The PDK used here is ASAP7 with modified .lib files: the timing, capacitance and power values were changed, while the .lef, .gds and wire RC files are unchanged. All results below are for the modified .lib, and differ from what the original PDK gives.

### config.mk
export PLATFORM = asap7
export DESIGN_NAME = uart_tx
export DESIGN_NICKNAME = d
export VERILOG_FILES = /design/src/rtl/uart_tx.sv
export SDC_FILE = /design/constraint.sdc
export NUM_CORES = 1
export LEC_CHECK = 0
export ABC_AREA = 1
export BC_NLDM_LIB_FILES = /design/modified/asap7sc7p5t_AO_RVT_FF_nldm_211120.lib /design/modified/asap7sc7p5t_INVBUF_RVT_FF_nldm_220122.lib /design/modified/asap7sc7p5t_OA_RVT_FF_nldm_211120.lib /design/modified/asap7sc7p5t_SIMPLE_RVT_FF_nldm_211120.lib /design/modified/asap7sc7p5t_SEQ_RVT_FF_nldm_220123.lib
export BUFFER_PORTS_ARGS = -buffer_cell BUFx2_ASAP7_75t_R
export CAP_MARGIN = 30
export CORE_ASPECT_RATIO = 1.1
export CORE_UTILIZATION = 50
export CORNER = BC
export DETAILED_ROUTE_END_ITERATION = 12
export MAX_ROUTING_LAYER = M5
export PLACE_DENSITY = 0.83
export SETUP_SLACK_MARGIN = 2.0
export SLEW_MARGIN = 20
export SYNTH_ARGS = -nofsm -noshare
export SYNTH_HDL_FRONTEND = slang
export SYNTH_SLANG_ARGS = --single-unit
### constraint.sdc
# times in ps, capacitances in fF
create_clock -name CLK -period 145 [get_ports CLK]
set_clock_uncertainty 5 [all_clocks]
set_input_delay 7.25 -clock CLK [delete_from_list [all_inputs] [get_ports CLK]]
set_output_delay 7.25 -clock CLK [all_outputs]
set_load 2 [all_outputs]
### src/rtl/uart_tx.sv
// UART transmitter: start bit, DATA_WIDTH data bits LSB first, optional parity, stop bit(s),
// each bit held for `prescale` clocks. Define UART_TX_TWO_STOP_EN for two stop bits.
module uart_tx #(
  parameter int DATA_WIDTH     = 8,
  parameter int PRESCALE_WIDTH = 6
) (
  input  logic                      CLK,
  input  logic                      RST,
  input  logic [DATA_WIDTH-1:0]     P_DATA,
  input  logic                      Data_Valid,
  input  logic                      PAR_EN,
  input  logic                      PAR_TYP,
  input  logic [PRESCALE_WIDTH-1:0] prescale,
  output logic                      TX_OUT,
  output logic                      busy,
  output logic [2:0]                dbg_state
);

  localparam int IDX_W = (DATA_WIDTH > 1) ? $clog2(DATA_WIDTH) : 1;

  typedef enum logic [2:0] {
    IDLE   = 3'd0,
    START  = 3'd1,
    DATA   = 3'd2,
    PARITY = 3'd3,
    STOP   = 3'd4
  } state_t;

  // Handshake: Data_Valid is a request sampled on a rising edge only while busy=0;
  // that edge is the acceptance, and busy stays high until the last stop cycle ends.

  state_t                    state, state_nxt;
  logic [PRESCALE_WIDTH-1:0] cnt, cnt_nxt;
  logic [PRESCALE_WIDTH-1:0] p_last, p_last_nxt;
  logic [IDX_W-1:0]          idx, idx_nxt;
  logic [DATA_WIDTH-1:0]     data_q, data_nxt;
  logic                      par_en_q, par_en_nxt;
  logic                      par_typ_q, par_typ_nxt;
  logic                      tx_nxt, busy_nxt;
  logic                      cnt_done, parity_bit;
`ifdef UART_TX_TWO_STOP_EN
  logic                      stop2_q, stop2_nxt;
`endif

  assign cnt_done   = (cnt == p_last);
  assign parity_bit = (^data_q) ^ par_typ_q;
  assign dbg_state  = state;

  always_comb begin
    state_nxt   = state;
    cnt_nxt     = cnt;
    p_last_nxt  = p_last;
    idx_nxt     = idx;
    data_nxt    = data_q;
    par_en_nxt  = par_en_q;
    par_typ_nxt = par_typ_q;
    tx_nxt      = TX_OUT;
    busy_nxt    = busy;
`ifdef UART_TX_TWO_STOP_EN
    stop2_nxt   = stop2_q;
`endif
    if (state == IDLE) begin
      tx_nxt   = 1'b1;
      busy_nxt = 1'b0;
      if (Data_Valid) begin
        data_nxt    = P_DATA;
        par_en_nxt  = PAR_EN;
        par_typ_nxt = PAR_TYP;
        // A prescale of zero behaves as one cycle per bit.
        p_last_nxt  = (prescale == '0) ? '0 : prescale - PRESCALE_WIDTH'(1);
        cnt_nxt     = '0;
        state_nxt   = START;
        tx_nxt      = 1'b0;
        busy_nxt    = 1'b1;
      end
    end else if (!cnt_done) begin
      cnt_nxt = cnt + PRESCALE_WIDTH'(1);
    end else begin
      cnt_nxt = '0;
      case (state)
        START: begin
          state_nxt = DATA;
          idx_nxt   = '0;
          tx_nxt    = data_q[0];
        end
        DATA: begin
          if (idx == IDX_W'(DATA_WIDTH - 1)) begin
            if (par_en_q) begin
              state_nxt = PARITY;
              tx_nxt    = parity_bit;
            end else begin
              state_nxt = STOP;
              tx_nxt    = 1'b1;
            end
          end else begin
            idx_nxt = idx + IDX_W'(1);
            tx_nxt  = data_q[idx_nxt];
          end
        end
        PARITY: begin
          state_nxt = STOP;
          tx_nxt    = 1'b1;
        end
        STOP: begin
`ifdef UART_TX_TWO_STOP_EN
          if (!stop2_q) begin
            stop2_nxt = 1'b1;
          end else begin
            stop2_nxt = 1'b0;
            state_nxt = IDLE;
            busy_nxt  = 1'b0;
          end
`else
          state_nxt = IDLE;
          busy_nxt  = 1'b0;
`endif
          tx_nxt = 1'b1;
        end
        default: begin
          state_nxt = IDLE;
          tx_nxt    = 1'b1;
          busy_nxt  = 1'b0;
        end
      endcase
    end
  end

  always_ff @(posedge CLK or negedge RST) begin
    if (!RST) begin
      state     <= IDLE;
      cnt       <= '0;
      p_last    <= '0;
      idx       <= '0;
      data_q    <= '0;
      par_en_q  <= 1'b0;
      par_typ_q <= 1'b0;
      TX_OUT    <= 1'b1;
      busy      <= 1'b0;
`ifdef UART_TX_TWO_STOP_EN
      stop2_q   <= 1'b0;
`endif
    end else begin
      state     <= state_nxt;
      cnt       <= cnt_nxt;
      p_last    <= p_last_nxt;
      idx       <= idx_nxt;
      data_q    <= data_nxt;
      par_en_q  <= par_en_nxt;
      par_typ_q <= par_typ_nxt;
      TX_OUT    <= tx_nxt;
      busy      <= busy_nxt;
`ifdef UART_TX_TWO_STOP_EN
      stop2_q   <= stop2_nxt;
`endif
    end
  end

endmodule

### asap7_excerpts/config.mk
# Excerpt of asap7/config.mk
# A value set with ?= is a default, which the design's own settings replace.
export DONT_USE_CELLS          = *x1p*_ASAP7* *xp*_ASAP7*
export DONT_USE_CELLS          += SDF* ICG*
export IO_PLACER_H             ?= M4
export IO_PLACER_V             ?= M5
export MIN_ROUTING_LAYER       ?= M2
export MIN_CLK_ROUTING_LAYER   ?= M4
export MAX_ROUTING_LAYER       ?= M7
### asap7_excerpts/tech.lef
# Excerpt of asap7/lef/asap7_tech_1x_201209.lef
LAYER M1
  TYPE ROUTING ;
  DIRECTION VERTICAL ;
  PITCH 0.036 ;
  WIDTH 0.018 ;
END M1
LAYER M2
  TYPE ROUTING ;
  DIRECTION HORIZONTAL ;
  WIDTH 0.018 ;
  PITCH 0.045 0.036 ;
END M2
LAYER M3
  TYPE ROUTING ;
  DIRECTION VERTICAL ;
  PITCH 0.036 ;
  WIDTH 0.018 ;
END M3
LAYER M4
  TYPE ROUTING ;
  DIRECTION HORIZONTAL ;
  PITCH 0.048 ;
  WIDTH 0.024 ;
END M4
LAYER M5
  TYPE ROUTING ;
  DIRECTION VERTICAL ;
  PITCH 0.048 ;
  WIDTH 0.024 ;
END M5
LAYER M6
  TYPE ROUTING ;
  DIRECTION HORIZONTAL ;
  PITCH 0.064 ;
  WIDTH 0.032 ;
END M6
LAYER M7
  TYPE ROUTING ;
  DIRECTION VERTICAL ;
  PITCH 0.064 ;
  WIDTH 0.032 ;
  TYPE ROUTING ;
  DIRECTION VERTICAL ;
END M7
# Excerpt of asap7/lef/asap7sc7p5t_28_R_1x_220121a.lef
SITE asap7sc7p5t
  CLASS CORE ;
  SIZE 0.054 BY 0.270 ;
END asap7sc7p5t
### asap7_excerpts/setRC.tcl
# Excerpt of asap7/setRC.tcl
# kohm/um and fF/um, for estimates until the routed wires are extracted.
set_layer_rc -layer M2 -resistance 4.62311E-02 -capacitance 1.84542E-01
set_layer_rc -layer M3 -resistance 3.63251E-02 -capacitance 1.53955E-01
set_layer_rc -layer M4 -resistance 2.03083E-02 -capacitance 1.89434E-01
set_layer_rc -layer M5 -resistance 1.93005E-02 -capacitance 1.71593E-01
set_layer_rc -layer M6 -resistance 1.18619E-02 -capacitance 1.76146E-01
set_layer_rc -layer M7 -resistance 1.25311E-02 -capacitance 1.47030E-01
set_wire_rc -signal -resistance 3.23151E-02 -capacitance 1.73323E-01
set_wire_rc -clock -resistance 5.13971E-02 -capacitance 1.44549E-01
### asap7_excerpts/modified/cells.lib
/* Modified .lib (not the original ASAP7 values) */
/* Excerpt of the modified library that the flow read. Cells: for some kinds of gate, the type with
   the most total area after synthesis (run 1). Some cells of the worst setup path after synthesis
   (run 1) are included. Delay tables are given for some arcs of that path, cut to the rows and
   columns near its slews and loads. Where several tables fit an arc's edges, the slowest sets its
   delay; tables that set no delay on this path are left out. Further tables are examples, with
   their first few index points only. Units and nominal conditions, the same in each file, are given
   once. Other cells, attributes and tables are omitted. */
/* /design/modified/asap7sc7p5t_AO_RVT_FF_nldm_211120.lib (modified) */
library (asap7sc7p5t_AO_RVT_FF_nldm_211120) {
  delay_model : table_lookup;
  capacitive_load_unit (1,ff);
  leakage_power_unit : "1pW";
  time_unit : "1ps";
  voltage_unit : "1V";
  input_threshold_pct_fall : 50;
  input_threshold_pct_rise : 50;
  nom_voltage : 0.77;
  output_threshold_pct_fall : 50;
  output_threshold_pct_rise : 50;
  slew_lower_threshold_pct_fall : 10;
  slew_lower_threshold_pct_rise : 10;
  slew_upper_threshold_pct_fall : 90;
  slew_upper_threshold_pct_rise : 90;
  lu_table_template (delay_template_7x7_x1) {
    variable_1 : input_net_transition;
    variable_2 : total_output_net_capacitance;
  }
  cell (AO21x1_ASAP7_75t_R) {
    area : 0.08748;
    leakage_power () {
      value : 80.3748;
    }
    pin (Y) {
      direction : output;
      function : "(A1 * A2) + (B)";
      timing () {
        related_pin : "A1";
        timing_sense : positive_unate;
        timing_type : combinational;
        cell_rise (delay_template_7x7_x1) {
          index_1 ("5, 10");
          index_2 ("0.72, 1.44, 2.88");
          values ( \
            "10.9519, 12.9723, 16.5911", \
            "11.7317, 13.7554, 17.3694" \
          );
        }
      }
    }
    pin (A1) {
      direction : input;
      capacitance : 0.81221;
    }
    pin (A2) {
      direction : input;
      capacitance : 0.830767;
    }
    pin (B) {
      direction : input;
      capacitance : 0.831147;
    }
  }
}
/* /design/modified/asap7sc7p5t_INVBUF_RVT_FF_nldm_220122.lib (modified) */
library (asap7sc7p5t_INVBUF_RVT_FF_nldm_211120) {
  lu_table_template (delay_template_7x7_x1) {
    variable_1 : input_net_transition;
    variable_2 : total_output_net_capacitance;
  }
  cell (BUFx12f_ASAP7_75t_R) {
    area : 0.26244;
    leakage_power () {
      value : 641.888;
    }
    pin (Y) {
      direction : output;
      function : "A";
      timing () {
        related_pin : "A";
        timing_sense : positive_unate;
        timing_type : combinational;
        cell_rise (delay_template_7x7_x1) {
          index_1 ("5, 10");
          index_2 ("5.76, 11.52");
          values ( \
            "12.1226, 14.0378", \
            "13.6888, 15.5998" \
          );
        }
      }
    }
    pin (A) {
      direction : input;
      capacitance : 3.33024;
    }
  }
  cell (INVx1_ASAP7_75t_R) {
    area : 0.04374;
    leakage_power () {
      value : 66.8632;
    }
    pin (Y) {
      direction : output;
      function : "!A";
      timing () {
        related_pin : "A";
        timing_sense : negative_unate;
        timing_type : combinational;
        cell_fall (delay_template_7x7_x1) {
          index_1 ("5, 10, 20, 40, 80");
          index_2 ("0.72, 1.44, 2.88, 5.76, 11.52");
          values ( \
            "3.98953, 5.42197, 8.26995, 13.9393, 25.2493", \
            "5.02387, 6.7462, 9.66424, 15.2784, 26.5673", \
            "6.32519, 8.63617, 12.2051, 18.0618, 29.2701", \
            "7.94837, 11.0642, 15.8902, 23.1624, 34.7709", \
            "9.86519, 14.0462, 20.4179, 30.2829, 45.0797" \
          );
        }
      }
    }
    pin (A) {
      direction : input;
      capacitance : 0.758925;
    }
  }
}
/* /design/modified/asap7sc7p5t_OA_RVT_FF_nldm_211120.lib (modified) */
library (asap7sc7p5t_OA_RVT_FF_nldm_211120) {
  lu_table_template (delay_template_7x7_x1) {
    variable_1 : input_net_transition;
    variable_2 : total_output_net_capacitance;
  }
  power_lut_template (power_template_7x7_x1) {
    variable_1 : input_transition_time;
    variable_2 : total_output_net_capacitance;
  }
  cell (OAI21x1_ASAP7_75t_R) {
    area : 0.11664;
    leakage_power () {
      value : 120.878;
    }
    pin (Y) {
      direction : output;
      function : "(!A1 * !A2) + (!B)";
      timing () {
        related_pin : "B";
        timing_sense : negative_unate;
        timing_type : combinational;
        when : "(!A1 * A2)";
        cell_rise (delay_template_7x7_x1) {
          index_1 ("5, 10, 20");
          index_2 ("0.72, 1.44, 2.88");
          values ( \
            "2.9801, 3.65914, 4.9982", \
            "3.80844, 4.67115, 6.09969", \
            "4.95608, 6.12951, 7.99597" \
          );
        }
      }
      internal_power () {
        related_pin : "B";
        when : "(!A1 * A2)";
        rise_power (power_template_7x7_x1) {
          index_1 ("5, 10, 20");
          index_2 ("0.72, 1.44");
          values ( \
            "0.466264, 0.47528", \
            "0.455463, 0.460903", \
            "0.455592, 0.459721" \
          );
        }
      }
    }
    pin (A1) {
      direction : input;
      capacitance : 1.11529;
    }
    pin (A2) {
      direction : input;
      capacitance : 0.971028;
    }
    pin (B) {
      direction : input;
      capacitance : 1.241;
    }
  }
}
/* /design/modified/asap7sc7p5t_SIMPLE_RVT_FF_nldm_211120.lib (modified) */
library (asap7sc7p5t_SIMPLE_RVT_FF_nldm_250407) {
  lu_table_template (delay_template_7x7) {
    variable_1 : input_net_transition;
    variable_2 : total_output_net_capacitance;
  }
  power_lut_template (power_template_7x7) {
    variable_1 : input_transition_time;
    variable_2 : total_output_net_capacitance;
  }
  cell (AND2x2_ASAP7_75t_R) {
    area : 0.08748;
    cell_leakage_power : 95.959;
    leakage_power () {
      value : 95.959;
    }
    pin (Y) {
      direction : output;
      function : "(A * B)";
      timing () {
        related_pin : "A";
        timing_sense : positive_unate;
        timing_type : combinational;
        cell_rise (delay_template_7x7) {
          index_1 ("5, 10");
          index_2 ("1.44, 2.88");
          values ( \
            "12.1676, 14.2511", \
            "12.9798, 15.0613" \
          );
        }
      }
    }
    pin (A) {
      direction : input;
      capacitance : 0.559872;
    }
    pin (B) {
      direction : input;
      capacitance : 0.571241;
    }
  }
  cell (NAND2x1_ASAP7_75t_R) {
    area : 0.08748;
    cell_leakage_power : 149.697;
    leakage_power () {
      value : 149.697;
    }
    pin (Y) {
      direction : output;
      function : "(!A) + (!B)";
      timing () {
        related_pin : "A";
        timing_sense : negative_unate;
        timing_type : combinational;
        cell_rise (delay_template_7x7) {
          index_1 ("5, 10");
          index_2 ("0.72, 1.44, 2.88");
          values ( \
            "6.97945, 8.78148, 12.2844", \
            "8.45458, 10.2674, 13.7941" \
          );
        }
      }
    }
    pin (A) {
      direction : input;
      capacitance : 0.971082;
    }
    pin (B) {
      direction : input;
      capacitance : 0.972495;
    }
  }
  cell (NOR2x1_ASAP7_75t_R) {
    area : 0.08748;
    cell_leakage_power : 95.8744;
    leakage_power () {
      value : 95.8744;
    }
    pin (Y) {
      direction : output;
      function : "(!A * !B)";
      timing () {
        related_pin : "B";
        timing_sense : negative_unate;
        timing_type : combinational;
        cell_rise (delay_template_7x7) {
          index_1 ("10, 20");
          index_2 ("0.72, 1.44, 2.88, 5.76, 11.52");
          values ( \
            "4.55746, 5.84666, 8.21233, 12.8353, 21.9887", \
            "5.65362, 7.37955, 10.1484, 14.7943, 23.9659" \
          );
        }
      }
      internal_power () {
        related_pin : "B";
        rise_power (power_template_7x7) {
          index_1 ("5, 10, 20");
          index_2 ("0.72, 1.44, 2.88");
          values ( \
            "0.559466, 0.572395, 0.582794", \
            "0.545091, 0.555813, 0.569943", \
            "0.542551, 0.547991, 0.557003" \
          );
        }
      }
    }
    pin (A) {
      direction : input;
      capacitance : 1.07855;
    }
    pin (B) {
      direction : input;
      capacitance : 1.09315;
    }
  }
  cell (OR2x2_ASAP7_75t_R) {
    area : 0.08748;
    cell_leakage_power : 126.023;
    leakage_power () {
      value : 126.023;
    }
    pin (Y) {
      direction : output;
      function : "(A) + (B)";
      timing () {
        related_pin : "A";
        timing_sense : positive_unate;
        timing_type : combinational;
        cell_rise (delay_template_7x7) {
          index_1 ("5, 10");
          index_2 ("1.44, 2.88, 5.76");
          values ( \
            "12.9982, 15.1415, 18.9199", \
            "14.4184, 16.5562, 20.3416" \
          );
        }
      }
    }
    pin (A) {
      direction : input;
      capacitance : 0.614307;
    }
    pin (B) {
      direction : input;
      capacitance : 0.612085;
    }
  }
  cell (TIEHIx1_ASAP7_75t_R) {
    area : 0.04374;
    cell_leakage_power : 1.56537;
    leakage_power () {
      value : 1.56537;
    }
    pin (H) {
      direction : output;
      function : "1";
    }
  }
  cell (XNOR2x2_ASAP7_75t_R) {
    area : 0.16038;
    pin (Y) {
      direction : output;
      function : "(A * B) + (!A * !B)";
      timing () {
        related_pin : "A";
        timing_sense : negative_unate;
        timing_type : combinational;
        when : "!B";
        cell_fall (delay_template_7x7) {
          index_1 ("20, 40");
          index_2 ("1.44, 2.88");
          values ( \
            "16.3754, 17.8633", \
            "18.2553, 19.7434" \
          );
        }
      }
    }
    pin (A) {
      direction : input;
      capacitance : 1.02813;
    }
    pin (B) {
      direction : input;
      capacitance : 0.963623;
    }
  }
  cell (XOR2x2_ASAP7_75t_R) {
    area : 0.16038;
    cell_leakage_power : 170.338;
    leakage_power () {
      value : 170.338;
    }
    pin (Y) {
      direction : output;
      function : "(A * !B) + (!A * B)";
    }
    pin (A) {
      direction : input;
      capacitance : 0.946035;
    }
    pin (B) {
      direction : input;
      capacitance : 1.02765;
    }
  }
}
/* /design/modified/asap7sc7p5t_SEQ_RVT_FF_nldm_220123.lib (modified) */
library (asap7sc7p5t_SEQ_RVT_FF_nldm_220123) {
  lu_table_template (delay_template_7x7) {
    variable_1 : input_net_transition;
    variable_2 : total_output_net_capacitance;
  }
  power_lut_template (passive_power_template_7x1) {
    variable_1 : input_transition_time;
  }
  cell (DFFASRHQNx1_ASAP7_75t_R) {
    area : 0.37908;
    leakage_power () {
      value : 314.607;
    }
    pin (QN) {
      direction : output;
      function : "IQN";
      timing () {
        related_pin : "CLK";
        timing_sense : non_unate;
        timing_type : rising_edge;
        cell_rise (delay_template_7x7) {
          index_1 ("5, 10");
          index_2 ("2.88, 5.76");
          values ( \
            "40.2857, 48.7056", \
            "41.6151, 50.0332" \
          );
        }
      }
    }
    pin (CLK) {
      direction : input;
      capacitance : 0.674224;
      internal_power () {
        when : "(!D * !RESETN * !SETN * !QN)";
        rise_power (passive_power_template_7x1) {
          index_1 ("5, 10, 20");
          values ( \
            "0.284325, 0.280211, 0.276226" \
          );
        }
      }
    }
    pin (D) {
      direction : input;
      capacitance : 0.835395;
    }
    pin (RESETN) {
      direction : input;
      capacitance : 1.0759;
    }
    pin (SETN) {
      direction : input;
      capacitance : 1.56038;
    }
    ff (IQN,IQNN) {
      clear : "!SETN";
      clocked_on : "CLK";
      next_state : "!D";
      preset : "!RESETN";
    }
  }
}
# results with the modified .lib
# After elaboration in Yosys (flattened, before gate mapping)
# Cells that the tools add are included.
dict set report word_totals {
  ff_bits 30
  output_inout_bits 5
}
dict set report classes {
  order_cmp 1
  n_eq_ne 9
  reduce_logical 10
  n_mux 24
  n_bitwise 2
  n_addsub 3
}
# op n
set ops {}
lappend ops {{2-to-1 mux 6 bit} 4}
lappend ops {{2-to-1 mux 3 bit} 6}
lappend ops {{2-to-1 mux 1 bit} 10}
lappend ops {{case mux 3 bit (3 select lines)} 1}
lappend ops {{parity 8 bit} 1}
lappend ops {{adder 6 x 1 -> 6 bit, second input constant} 1}
lappend ops {{== test 3 x 2 -> 1 bit, second input constant} 2}
lappend ops {{== test 6 bit} 1}
lappend ops {{zero test 6 bit} 1}
lappend ops {{case mux 3 bit (2 select lines)} 1}
lappend ops {{subtractor 6 x 1 -> 6 bit, second input constant} 1}
lappend ops {{less-than comparator 3 x 4 -> 1 bit, second input constant} 1}
lappend ops {{inequality test 2 bit, second input constant} 2}
lappend ops {{AND reduction 2 bit} 2}
lappend ops {{AND reduction 4 bit} 1}
lappend ops {{nonzero test 2 bit} 2}
lappend ops {{adder 3 x 1 -> 3 bit, second input constant} 1}
lappend ops {{binary-select mux 1 bit (select 3 bit)} 1}
lappend ops {{== test 3 x 1 -> 1 bit, second input constant} 1}
lappend ops {{== test 3 bit, second input constant} 1}
lappend ops {{zero test 3 bit} 1}
lappend ops {{inequality test 3 bit, second input constant} 1}
lappend ops {{AND reduction 3 bit} 1}
lappend ops {{OR reduction 3 bit} 1}
lappend ops {{other kinds (4)} 4}

# Logic depth before layout (Yosys ltp)
# Gate-level depths: netlist (run 1).
dict set report logic_depth {
  depth_word 7
  ltp_mapped 9
  mapped_depth_nobuf 9
}

# Least setup slack after synthesis (run 1)
# OpenSTA, ideal clock, no wires.
dict set report synth_timing {
  kind {register to register}
  startpoint {register cnt[0]}
  endpoint {register TX_OUT}
  period_less_slack_ps 143.3
  path_stages_with_launch 9
  arrival_time_ps 125.5
  setup_slack_ps 1.7
  n_path_buf 0
  cell_sequence {DFFASRHQNx1 > XNOR2x2 > NAND2x1 > NOR2x1 > NOR2x1 > INVx1 > NOR2x1 > INVx1 > OAI21x1}
}
dict set report synth_between {
  elab_chain_len 2
}
# item line
set synth_rtl {}
lappend synth_rtl {{start, declared} 33} ;# logic [PRESCALE_WIDTH-1:0] cnt, cnt_nxt;
lappend synth_rtl {{start signal, assigned} 144} ;# cnt <= cnt_nxt;
lappend synth_rtl {{== test 6 bit} 45} ;# assign cnt_done = (cnt == p_last);
lappend synth_rtl {{nonzero test 2 bit (no source line)} n/a}
lappend synth_rtl {{end signal, assigned} 150} ;# TX_OUT <= tx_nxt;
lappend synth_rtl {{end, declared} 14} ;# output logic TX_OUT,
# No other way between the ends.
# A chain may end at the register's enable or synchronous reset.

# Final worst setup path (run 1)
dict set report layout_timing {
  startpoint {register state[0], in the netlist dbg_state[0]}
  endpoint {register par_typ_q}
}
dict set report layout_between {
  elab_chain_len 2
}
# item line
set layout_rtl {}
lappend layout_rtl {{start, declared} 32} ;# state_t state, state_nxt;
lappend layout_rtl {{start signal, assigned} 143} ;# state <= state_nxt;
lappend layout_rtl {{zero test 3 bit} 62} ;# if (state == IDLE) begin
lappend layout_rtl {{AND reduction 2 bit (no source line)} n/a}
lappend layout_rtl {{end signal, assigned} 149} ;# par_typ_q <= par_typ_nxt;
lappend layout_rtl {{end, declared} 38} ;# logic par_typ_q, par_typ_nxt;
# No other way between the ends.

# Use of the excerpt's cells after synthesis (run 1)
# lib_cell n area_um2
set synth_cell_usage {}
lappend synth_cell_usage {DFFASRHQNx1 30 11.372}
lappend synth_cell_usage {NOR2x1 38 3.324}
lappend synth_cell_usage {OAI21x1 23 2.683}
lappend synth_cell_usage {XOR2x2 15 2.406}
lappend synth_cell_usage {INVx1 28 1.225}
lappend synth_cell_usage {AO21x1 11 0.962}
lappend synth_cell_usage {NAND2x1 10 0.875}
lappend synth_cell_usage {XNOR2x2 4 0.642}
lappend synth_cell_usage {BUFx12f 2 0.525}
lappend synth_cell_usage {AND2x2 5 0.437}
lappend synth_cell_usage {OR2x2 2 0.175}
lappend synth_cell_usage {TIEHIx1 1 0.044}
lappend synth_cell_usage {{other types (13)} 36 4.170}
lappend synth_cell_usage {{all cells} 205 28.839}

# Worst setup path after synthesis (run 1), arc by arc
# OpenSTA, ideal clock, no wires.
dict set report synth_launch {
  kind {register to register}
  launch_clock_arrival_ps 0.0
}
# lib_cell pins edge_in_out input_transition_ps load_cap_fF arc_delay_ps out_arrival_ps
set synth_arcs {}
lappend synth_arcs {DFFASRHQNx1 {CLK -> QN} {rise -> rise} 0.0 4.96 45.0 45.0}
lappend synth_arcs {XNOR2x2 {A -> Y} {rise -> fall} 34.2 0.94 17.2 62.2}
lappend synth_arcs {NAND2x1 {A -> Y} {fall -> rise} 4.5 2.06 10.2 72.4}
lappend synth_arcs {NOR2x1 {B -> Y} {rise -> fall} 15.5 3.13 9.2 81.6}
lappend synth_arcs {NOR2x1 {B -> Y} {fall -> rise} 13.1 6.81 15.1 96.7}
lappend synth_arcs {INVx1 {A -> Y} {rise -> fall} 26.4 3.27 14.2 110.9}
lappend synth_arcs {NOR2x1 {B -> Y} {fall -> rise} 18.3 0.76 5.6 116.5}
lappend synth_arcs {INVx1 {A -> Y} {rise -> fall} 7.1 1.24 5.6 122.0}
lappend synth_arcs {OAI21x1 {B -> Y} {fall -> rise} 6.9 0.84 3.4 125.5}
dict set report synth_capture {
  arrival_time_ps 125.5
  required_time_ps 127.2
  setup_slack_ps 1.7
}

# results with the modified .lib
==> results of run 1 <==
power groups by stage:
| stage | logic, uW | registers, uW | clock network, uW |
|---|---|---|---|
| 3_5_place_dp | 260 | 262 | 0 |
| 6_report | 301 | 256 | 212 |
| 2_1_floorplan | 214 | 262 | 0 |
| 5_1_grt | 314 | 258 | 222 |
| 3_3_place_gp | 257 | 262 | 0 |
| 4_1_cts | 296 | 256 | 214 |
metal layers:
layer / wire [um] / up-vias / GRT usage, %
M7: 0 / - / -
M6: 0 / 0 / -
M5: 12 / 0 / 2.04
M4: 39 / 16 / 2.11
M3: 288 / 95 / 17.2
M2: 198 / 1153 / 16.2
M1: - / 881 / -
layout by cell type, fill, tap and decap left out, types with 4 or more instances in the layout:
cell type / n
NOR2x1: 36
INVx1: 26
BUFx4f: 7
OAI21x1: 23
NOR2x2: 4
DFFASRHQNx1: 30
BUFx3: 18
AND3x1: 4
XNOR2x2: 4
BUFx6f: 7
TIEHIx1: 30
AO21x1: 11
OAI22x1: 6
BUFx2: 77
XOR2x2: 15
INVx2: 4
AND2x2: 5
NAND2x1: 9
OA21x2: 7
what timing repair did:
action / in CTS / in global routing
gates resized for setup: 9 / 7
hold endpoints to repair: 34 / 0
endpoints found under the setup margin: 5 / 30
setup buffers: 6 / 4
gates cloned: 1 / 0
pin swaps: 0 / 5
hold buffers: 51 / 0
cell families (layout without fill, tap and decap cells):
group,Yosys count,in the layout,share of synthesized area (%)
buffers and inverters,36,141,7.53
other,1,30,0.152
AND/OR/NAND/NOR,68,68,22.6
XOR/XNOR,19,19,10.6
AO/OA/AOI/OAI,51,51,19.7
flip-flops,30,30,39.4
flip-flops by register name (all words and copies together), names as in the netlist:
name	cells
dbg_state	3
TX_OUT	1
par_en_q	1
idx	3
cnt	6
p_last	6
busy	1
par_typ_q	1
data_q	8
final timing paths:
check                      slack [ps]        end
min in group asynchronous           6     idx[1]
min reg2reg                        29  p_last[3]
max                                -8  par_typ_q
min                                 2  p_last[4]
max reg2reg                        -8  par_typ_q
max in group asynchronous          79     TX_OUT
worst max-delay path: stages, from the launching register on:
cell and delay (ps):
DFFASRHQNx1 43, BUFx3 18, AND3x4 20, INVx4 6, NOR2x2 9, BUFx6f 19
NOR2x1 6, AO21x1 11
area by class of cell:
type / instances / area, um2
multi-input combinational: 138 / 15.4
tap: 58 / 1.69
sequential: 30 / 11.4
timing repair buffer: 101 / 8.31
clock buffer: 8 / 0.714
inverter: 32 / 1.53
tie: 30 / 1.31
fill: 272 / 15.9
per-stage QoR:
step	cell area (um2)	cells
after floorplan	30.2	234
after global placement	34.4	327
after detailed placement	34.4	327
after CTS	39.8	393
after global routing	40.4	397
final	40.4	397
==> flow_summary_export.csv, run 1 <==
group,metric,value,unit
run_status,status,"finished with violations",
run_status,failed_checks,"setup timing",
floorplanning,fp-row-count,29,
worst_setup_path,timing.critical_path.from,"dbg_state[0]",
synth,syn_avg_cell_area,0.141,um2
pwr,p_comb_share,39.1,%
synth,syn-instance-count,205,
clocking,cts.sinks,30,
worst_hold_path,hold_class,"in -> reg",
floorplanning,die_x,9.24,um
worst_setup_path,reg2reg_depth,7,
worst_setup_path,worst_ep_required_time,170,ps
timing,hold_violations,0,
timing,min_period,153,ps
finish,diodes,0,
synth,yosysWarnings,1,
timing,worst_pin_slew,70.3,ps
synth,yosys.area.top_type,"DFFASRHQNx1",
pwr,p_leak,0.0342,uW
placement,io_buffers,23,
global_routing,grt_pass1_vias,2170,
global_routing,grt_pass1_wl,932,um
global_routing,track_usage,10.1,%
clocking,clk_latency,42,ps
run,drv_cap,0,
clocking,numCtsBuffers,5,
routing,routed-via-count,2145,
placement,dp.final_hpwl,377,um
worst_hold_path,min_from,"Data_Valid",
pwr,seqPwrFrac,33.3,%
floorplanning,core,56.2,um2
pwr,p_sw_share,41.4,%
timing,max_freq,6.55,GHz
clocking,clockRootBuffer,"BUFx2",
routing,vias_per_cell,5.40,
timing,max_slew_margin,78.0,%
finish,nets,357,
routing,first_pass_iters,2,
clocking,path_clk_slew,27,ps
floorplanning,initial_utilization,51.3,%
synth,synth_seq_cells,30,
timing,finalSetupTns,-107,ps
floorplanning,io_pins,24,
pwr,power.internal,451,uW
clocking,max-clock-path-buffers,2,
worst_setup_path,crit_path_max_fanout,7,
pwr,ir_drop,5.58,mV
global_routing,globalRouteOverflowTotal,0,
timing,rsz0062_at_grt,"true",
timing,setup_viol,22,
synth,synth_area_leaders,"DFFASRHQNx1 (39%), NOR2x1 (12%), OAI21x1 (9.3%)",
synth,yosysMostFrequentCell,"NOR2x1",
synth,synth_top_cell_area_share,39.4,%
worst_setup_path,r2r_start,"dbg_state[0]",
timing,hold_ws,1.82,ps
synth,ys_top_cells_by_count,"NOR2x1 (38), DFFASRHQNx1 (30), INVx1 (28)",
global_routing,grt_start_max_net_pins,17,
finish,synthToLayoutAreaGrowth,39.9,%
clocking,cts_tree,"built",
synth,synthFlopType,"DFFASRHQNx1",
routing,detail_route.iter0.violations,43,
routing,post-route-drc-count,0,
synth,synth_cell_types,25,
routing,wl,539,um
finish,drive_gt1_share,46.9,%
floorplanning,die_area,92.1,um2
worst_setup_path,crit_arrival,178,ps
synth,yosysSeqAreaShare,39.4,%
worst_setup_path,worstSetupPathType,"reg -> reg",
pwr,clockPowerShare,27.6,%
placement,dp_slack,4.70,ps
pwr,p_switching,318,uW
worst_setup_path,cp-end-kind,"flip-flop",
routing,ant_nets,0,
worst_hold_path,whs_path_depth,5,
clocking,htree_levels,2,
placement,gp_congestion,0.546,
timing,setup_ws,-7.68,ps
timing,fin_crit_sh,105,%
pwr,powerDensity,19100,nW/um2
floorplanning,die_h,9.97,um
finish,final_core_util,71.8,%
pwr,total_power,769,uW
synth,synthArstFlopShare,100,%
worst_setup_path,worstSetupStartpointType,"flip-flop",
timing,final_max_slew_viol_count,0,
synth,synth_area,28.8,um2
routing,post_drt_wl_per_cell,1.36,um
Note: power is estimated with default switching activity, not from simulation.
==> run 2: changes to the inputs <==
--- a/config.mk
+++ b/config.mk
@@ -5,7 +5,6 @@
 export SDC_FILE = /design/constraint.sdc
 export NUM_CORES = 1
 export LEC_CHECK = 0
-export ABC_AREA = 1
 export BC_NLDM_LIB_FILES = /design/modified/asap7sc7p5t_AO_RVT_FF_nldm_211120.lib /design/modified/asap7sc7p5t_INVBUF_RVT_FF_nldm_220122.lib /design/modified/asap7sc7p5t_OA_RVT_FF_nldm_211120.lib /design/modified/asap7sc7p5t_SIMPLE_RVT_FF_nldm_211120.lib /design/modified/asap7sc7p5t_SEQ_RVT_FF_nldm_220123.lib
 export BUFFER_PORTS_ARGS = -buffer_cell BUFx2_ASAP7_75t_R
 export CAP_MARGIN = 30
@@ -16,6 +15,7 @@
 export MAX_ROUTING_LAYER = M5
 export PLACE_DENSITY = 0.83
 export SETUP_SLACK_MARGIN = 2.0
+export SKIP_LAST_GASP = 1
 export SLEW_MARGIN = 20
 export SYNTH_ARGS = -nofsm -noshare
 export SYNTH_HDL_FRONTEND = slang
# results with the modified .lib
==> run 2 against run 1 <==
Compared with the run above:
- the run still ends with setup timing unresolved
- worst setup slack got worse by 9.3 ps
- power grew to 3.0 times the previous value
- final cell count fell by 5.5%
- synthesized area decreased by 12%
- via count is 13% higher
- sequential share of layout area increased by 0.88 points
- register-to-register slack got worse by 9 ps
- hold slack got worse by 0.69 ps
==> flow_summary_export.csv, run 2 <==
group,metric,value,unit
routing,m4_length,103,um
clocking,max-clock-path-buffers,2,
finish,synthToLayoutAreaGrowth,53.6,%
timing,fin_crit_sh,112,%
routing,routed-via-count,2425,
worst_setup_path,crit_arrival,188,ps
routing,m3_length,382,um
clocking,numCtsBuffers,5,
run,drv_cap,0,
synth,yosysSeqAreaShare,44.6,%
worst_setup_path,worstSetupPathType,"reg -> reg",
global_routing,track_usage,14.5,%
worst_setup_path,crit_family,"simple AND/OR/NAND/NOR gates",
clocking,cts.sinks,30,
synth,synth_seq_cells,30,
global_routing,globalRouteOverflowTotal,0,
synth,synthFlopType,"DFFASRHQNx1",
routing,wl_m2,218,um
placement,dp.final_hpwl,369,um
synth,yosysMostFrequentCell,"DFFASRHQNx1",
routing,post-route-drc-count,0,
floorplanning,io_pins,24,
run_status,failed_checks,"setup timing",
finish,finalNonFillerCells,375,
timing,hold_violations,0,
routing,detail_route.iter0.violations,66,
global_routing,grt_start_max_net_pins,14,
finish,largest_reg_flops,8,
synth,synth_cell_types,30,
finish,final_cell_mix,"BUFx2 (73), BUFx3 (40), DFFASRHQNx1 (30), TIEHIx1 (30), AO21x1 (21)",
finish,final_common_cell,"BUFx2",
synth,syn_avg_cell_area,0.152,um2
placement,place_area,33.1,um2
pwr,ir_drop,15.0,mV
synth,syn-instance-count,168,
timing,final_max_slew_viol_count,0,
timing,max_freq,6.17,GHz
synth,synth_top_cell_area_share,44.6,%
timing,max_slew_margin,81.8,%
worst_setup_path,slowest_delay,43,ps
clocking,path_clk_slew,28,ps
timing,setup_viol,25,
placement,gp_congestion,0.537,
worst_setup_path,crit_slowest_cell,"DFFASRHQNx1",
worst_setup_path,crit_path_max_fanout,6,
clocking,htree_levels,2,
floorplanning,fp-row-count,27,
finish,multi_input_area,13.2,um2
worst_setup_path,path_cells,"AND3x2 > AND2x2 > OR5x1 > OR2x2 > XNOR2x1 > NOR2x1",
global_routing,grt_pass1_vias,2214,
clocking,cts_tree,"built",
routing,vias_per_cell,6.47,
floorplanning,initial_utilization,51.8,%
timing,worst_pin_slew,58.1,ps
floorplanning,die_x,8.81,um
worst_setup_path,cp-end-kind,"flip-flop",
routing,ant_nets,0,
floorplanning,core,49.2,um2
synth,ys_top_cells_by_count,"DFFASRHQNx1 (30), AO21x1 (21), INVx1 (17)",
finish,seq_area,11.4,um2
placement,dp_cells,307,
global_routing,grt_pass1_wl,1.15,mm
timing,setup_ws,-17.0,ps
synth,synth_area_leaders,"DFFASRHQNx1 (45%), XNOR2x2 (8.8%), AO21x1 (7.2%)",
placement,io_buffers,23,
run_status,status,"finished with violations",
routing,wl,724,um
worst_setup_path,cp.depth,6,
finish,largestRegisters,"data_q (8), cnt (6), p_last (6)",
worst_setup_path,worstSetupStartpointType,"flip-flop",
worst_setup_path,reg2reg_depth,6,
clocking,clk_latency,42,ps
worst_setup_path,crit_buf_inv,0,
floorplanning,die_h,9.49,um
finish,n_fill_cell,166,
finish,nets,339,
timing,rsz0062_at_grt,"true",
synth,synthArstFlopShare,100,%
finish,final_area,39.1,um2
pwr,powerDensity,58100,nW/um2
worst_hold_path,whs_path_depth,5,
synth,synth_area,25.5,um2
clocking,clockRootBuffer,"BUFx2",
synth,yosysWarnings,1,
finish,drive_gt1_share,52.6,%
finish,top_register,"data_q",
floorplanning,die_area,83.5,um2
synth,yosys.area.top_type,"DFFASRHQNx1",
timing,min_period,162,ps
finish,diodes,0,
pwr,p_leak,0.0293,uW
worst_setup_path,worst_ep_required_time,171,ps
routing,post_drt_wl_per_cell,1.93,um
worst_hold_path,hold_class,"in -> reg",
routing,first_pass_iters,4,
## run 2: changes by cell type after synthesis, sizes merged, moves of 11 or more
cell and delta:
NOR2 -30, INV -15, XOR2 -12, XNOR2 +11, OAI21 -16
## run 2: report_power, final
part | switching (uW) | total, uW | leakage [uW] | internal (uW)
logic | 705 | 1510 | 0.0231 | 801
registers | 128 | 552 | 0.00560 | 424
clock network | 141 | 216 | 0.000588 | 75.0
## run 2: what timing repair did
item | 4_1_cts | 5_1_grt
gates cloned | 0 | 0
pin swaps | 7 | 5
endpoints found under the setup margin | 27 | 25
hold buffers | 47 | 1
endpoints found under the hold margin | 32 | 1
gates resized for setup | 15 | 4
setup buffers | 9 | 3
## run 2: metrics by stage
stage,total power [uW],hold WS (ps),setup TNS [ps],setup WS (ps),utilization (%)
after floorplan,1510,-20.2,-315,-34.1,-
after global placement,1810,13.2,-89.4,-13.0,67.3
after detailed placement,1830,13.5,-97.1,-13.9,67.3
after CTS,2160,0.0655,-118,-13.1,78.5
after global routing,2320,1.31,-263,-18.7,79.5
final,2270,1.14,-205,-17.0,79.5
## run 2: per-layer routing
metal | global-route usage (%) | up-vias | part of all wire, %
M7 | - | - | 0
M6 | - | 0 | 0
M5 | 2.52 | 0 | 2.8
M4 | 2.02 | 28 | 14
M3 | 24.6 | 273 | 53
M2 | 24.4 | 1272 | 30
M1 | - | 852 | -
## run 2: tightest hold or removal path: cells and delay by family
kind                   cells  cell delay, ps
AND/OR/NAND/NOR            1              10
AO/OA/AOI/OAI              1              12
buffers and inverters      3              32
## run 2: worst paths after layout
check                        startpoint   endpoint  slack (ps)
hold reg to reg               p_last[3]  p_last[3]          43
setup reg to reg           dbg_state[2]     cnt[5]         -17
setup / recovery           dbg_state[2]     cnt[5]         -17
max in group asynchronous           RST     TX_OUT          80
hold / removal               Data_Valid     cnt[0]           1
min in group asynchronous           RST  par_typ_q          10
## run 2: kinds of logic (layout without fill, tap and decap cells)
kind of cell,count (synthesis),after routing,share of synthesized area (%)
xor+xnor,18,18,11.4
flops,30,30,44.6
simple gates,52,52,18.8
compound gates,46,46,20.4
other cells,1,30,0.172
buf+inv,21,145,4.64
## run 2: cell type report
type                            count  area share [%]
Clock buffer                        8            1.83
Inverter                           17            2.05
Multi-Input combinational cell    116            33.6
Sequential cell                    30            29.1
Tap cell                           54            4.02
Tie cell                           30            3.35
Timing Repair Buffer              120            26.1
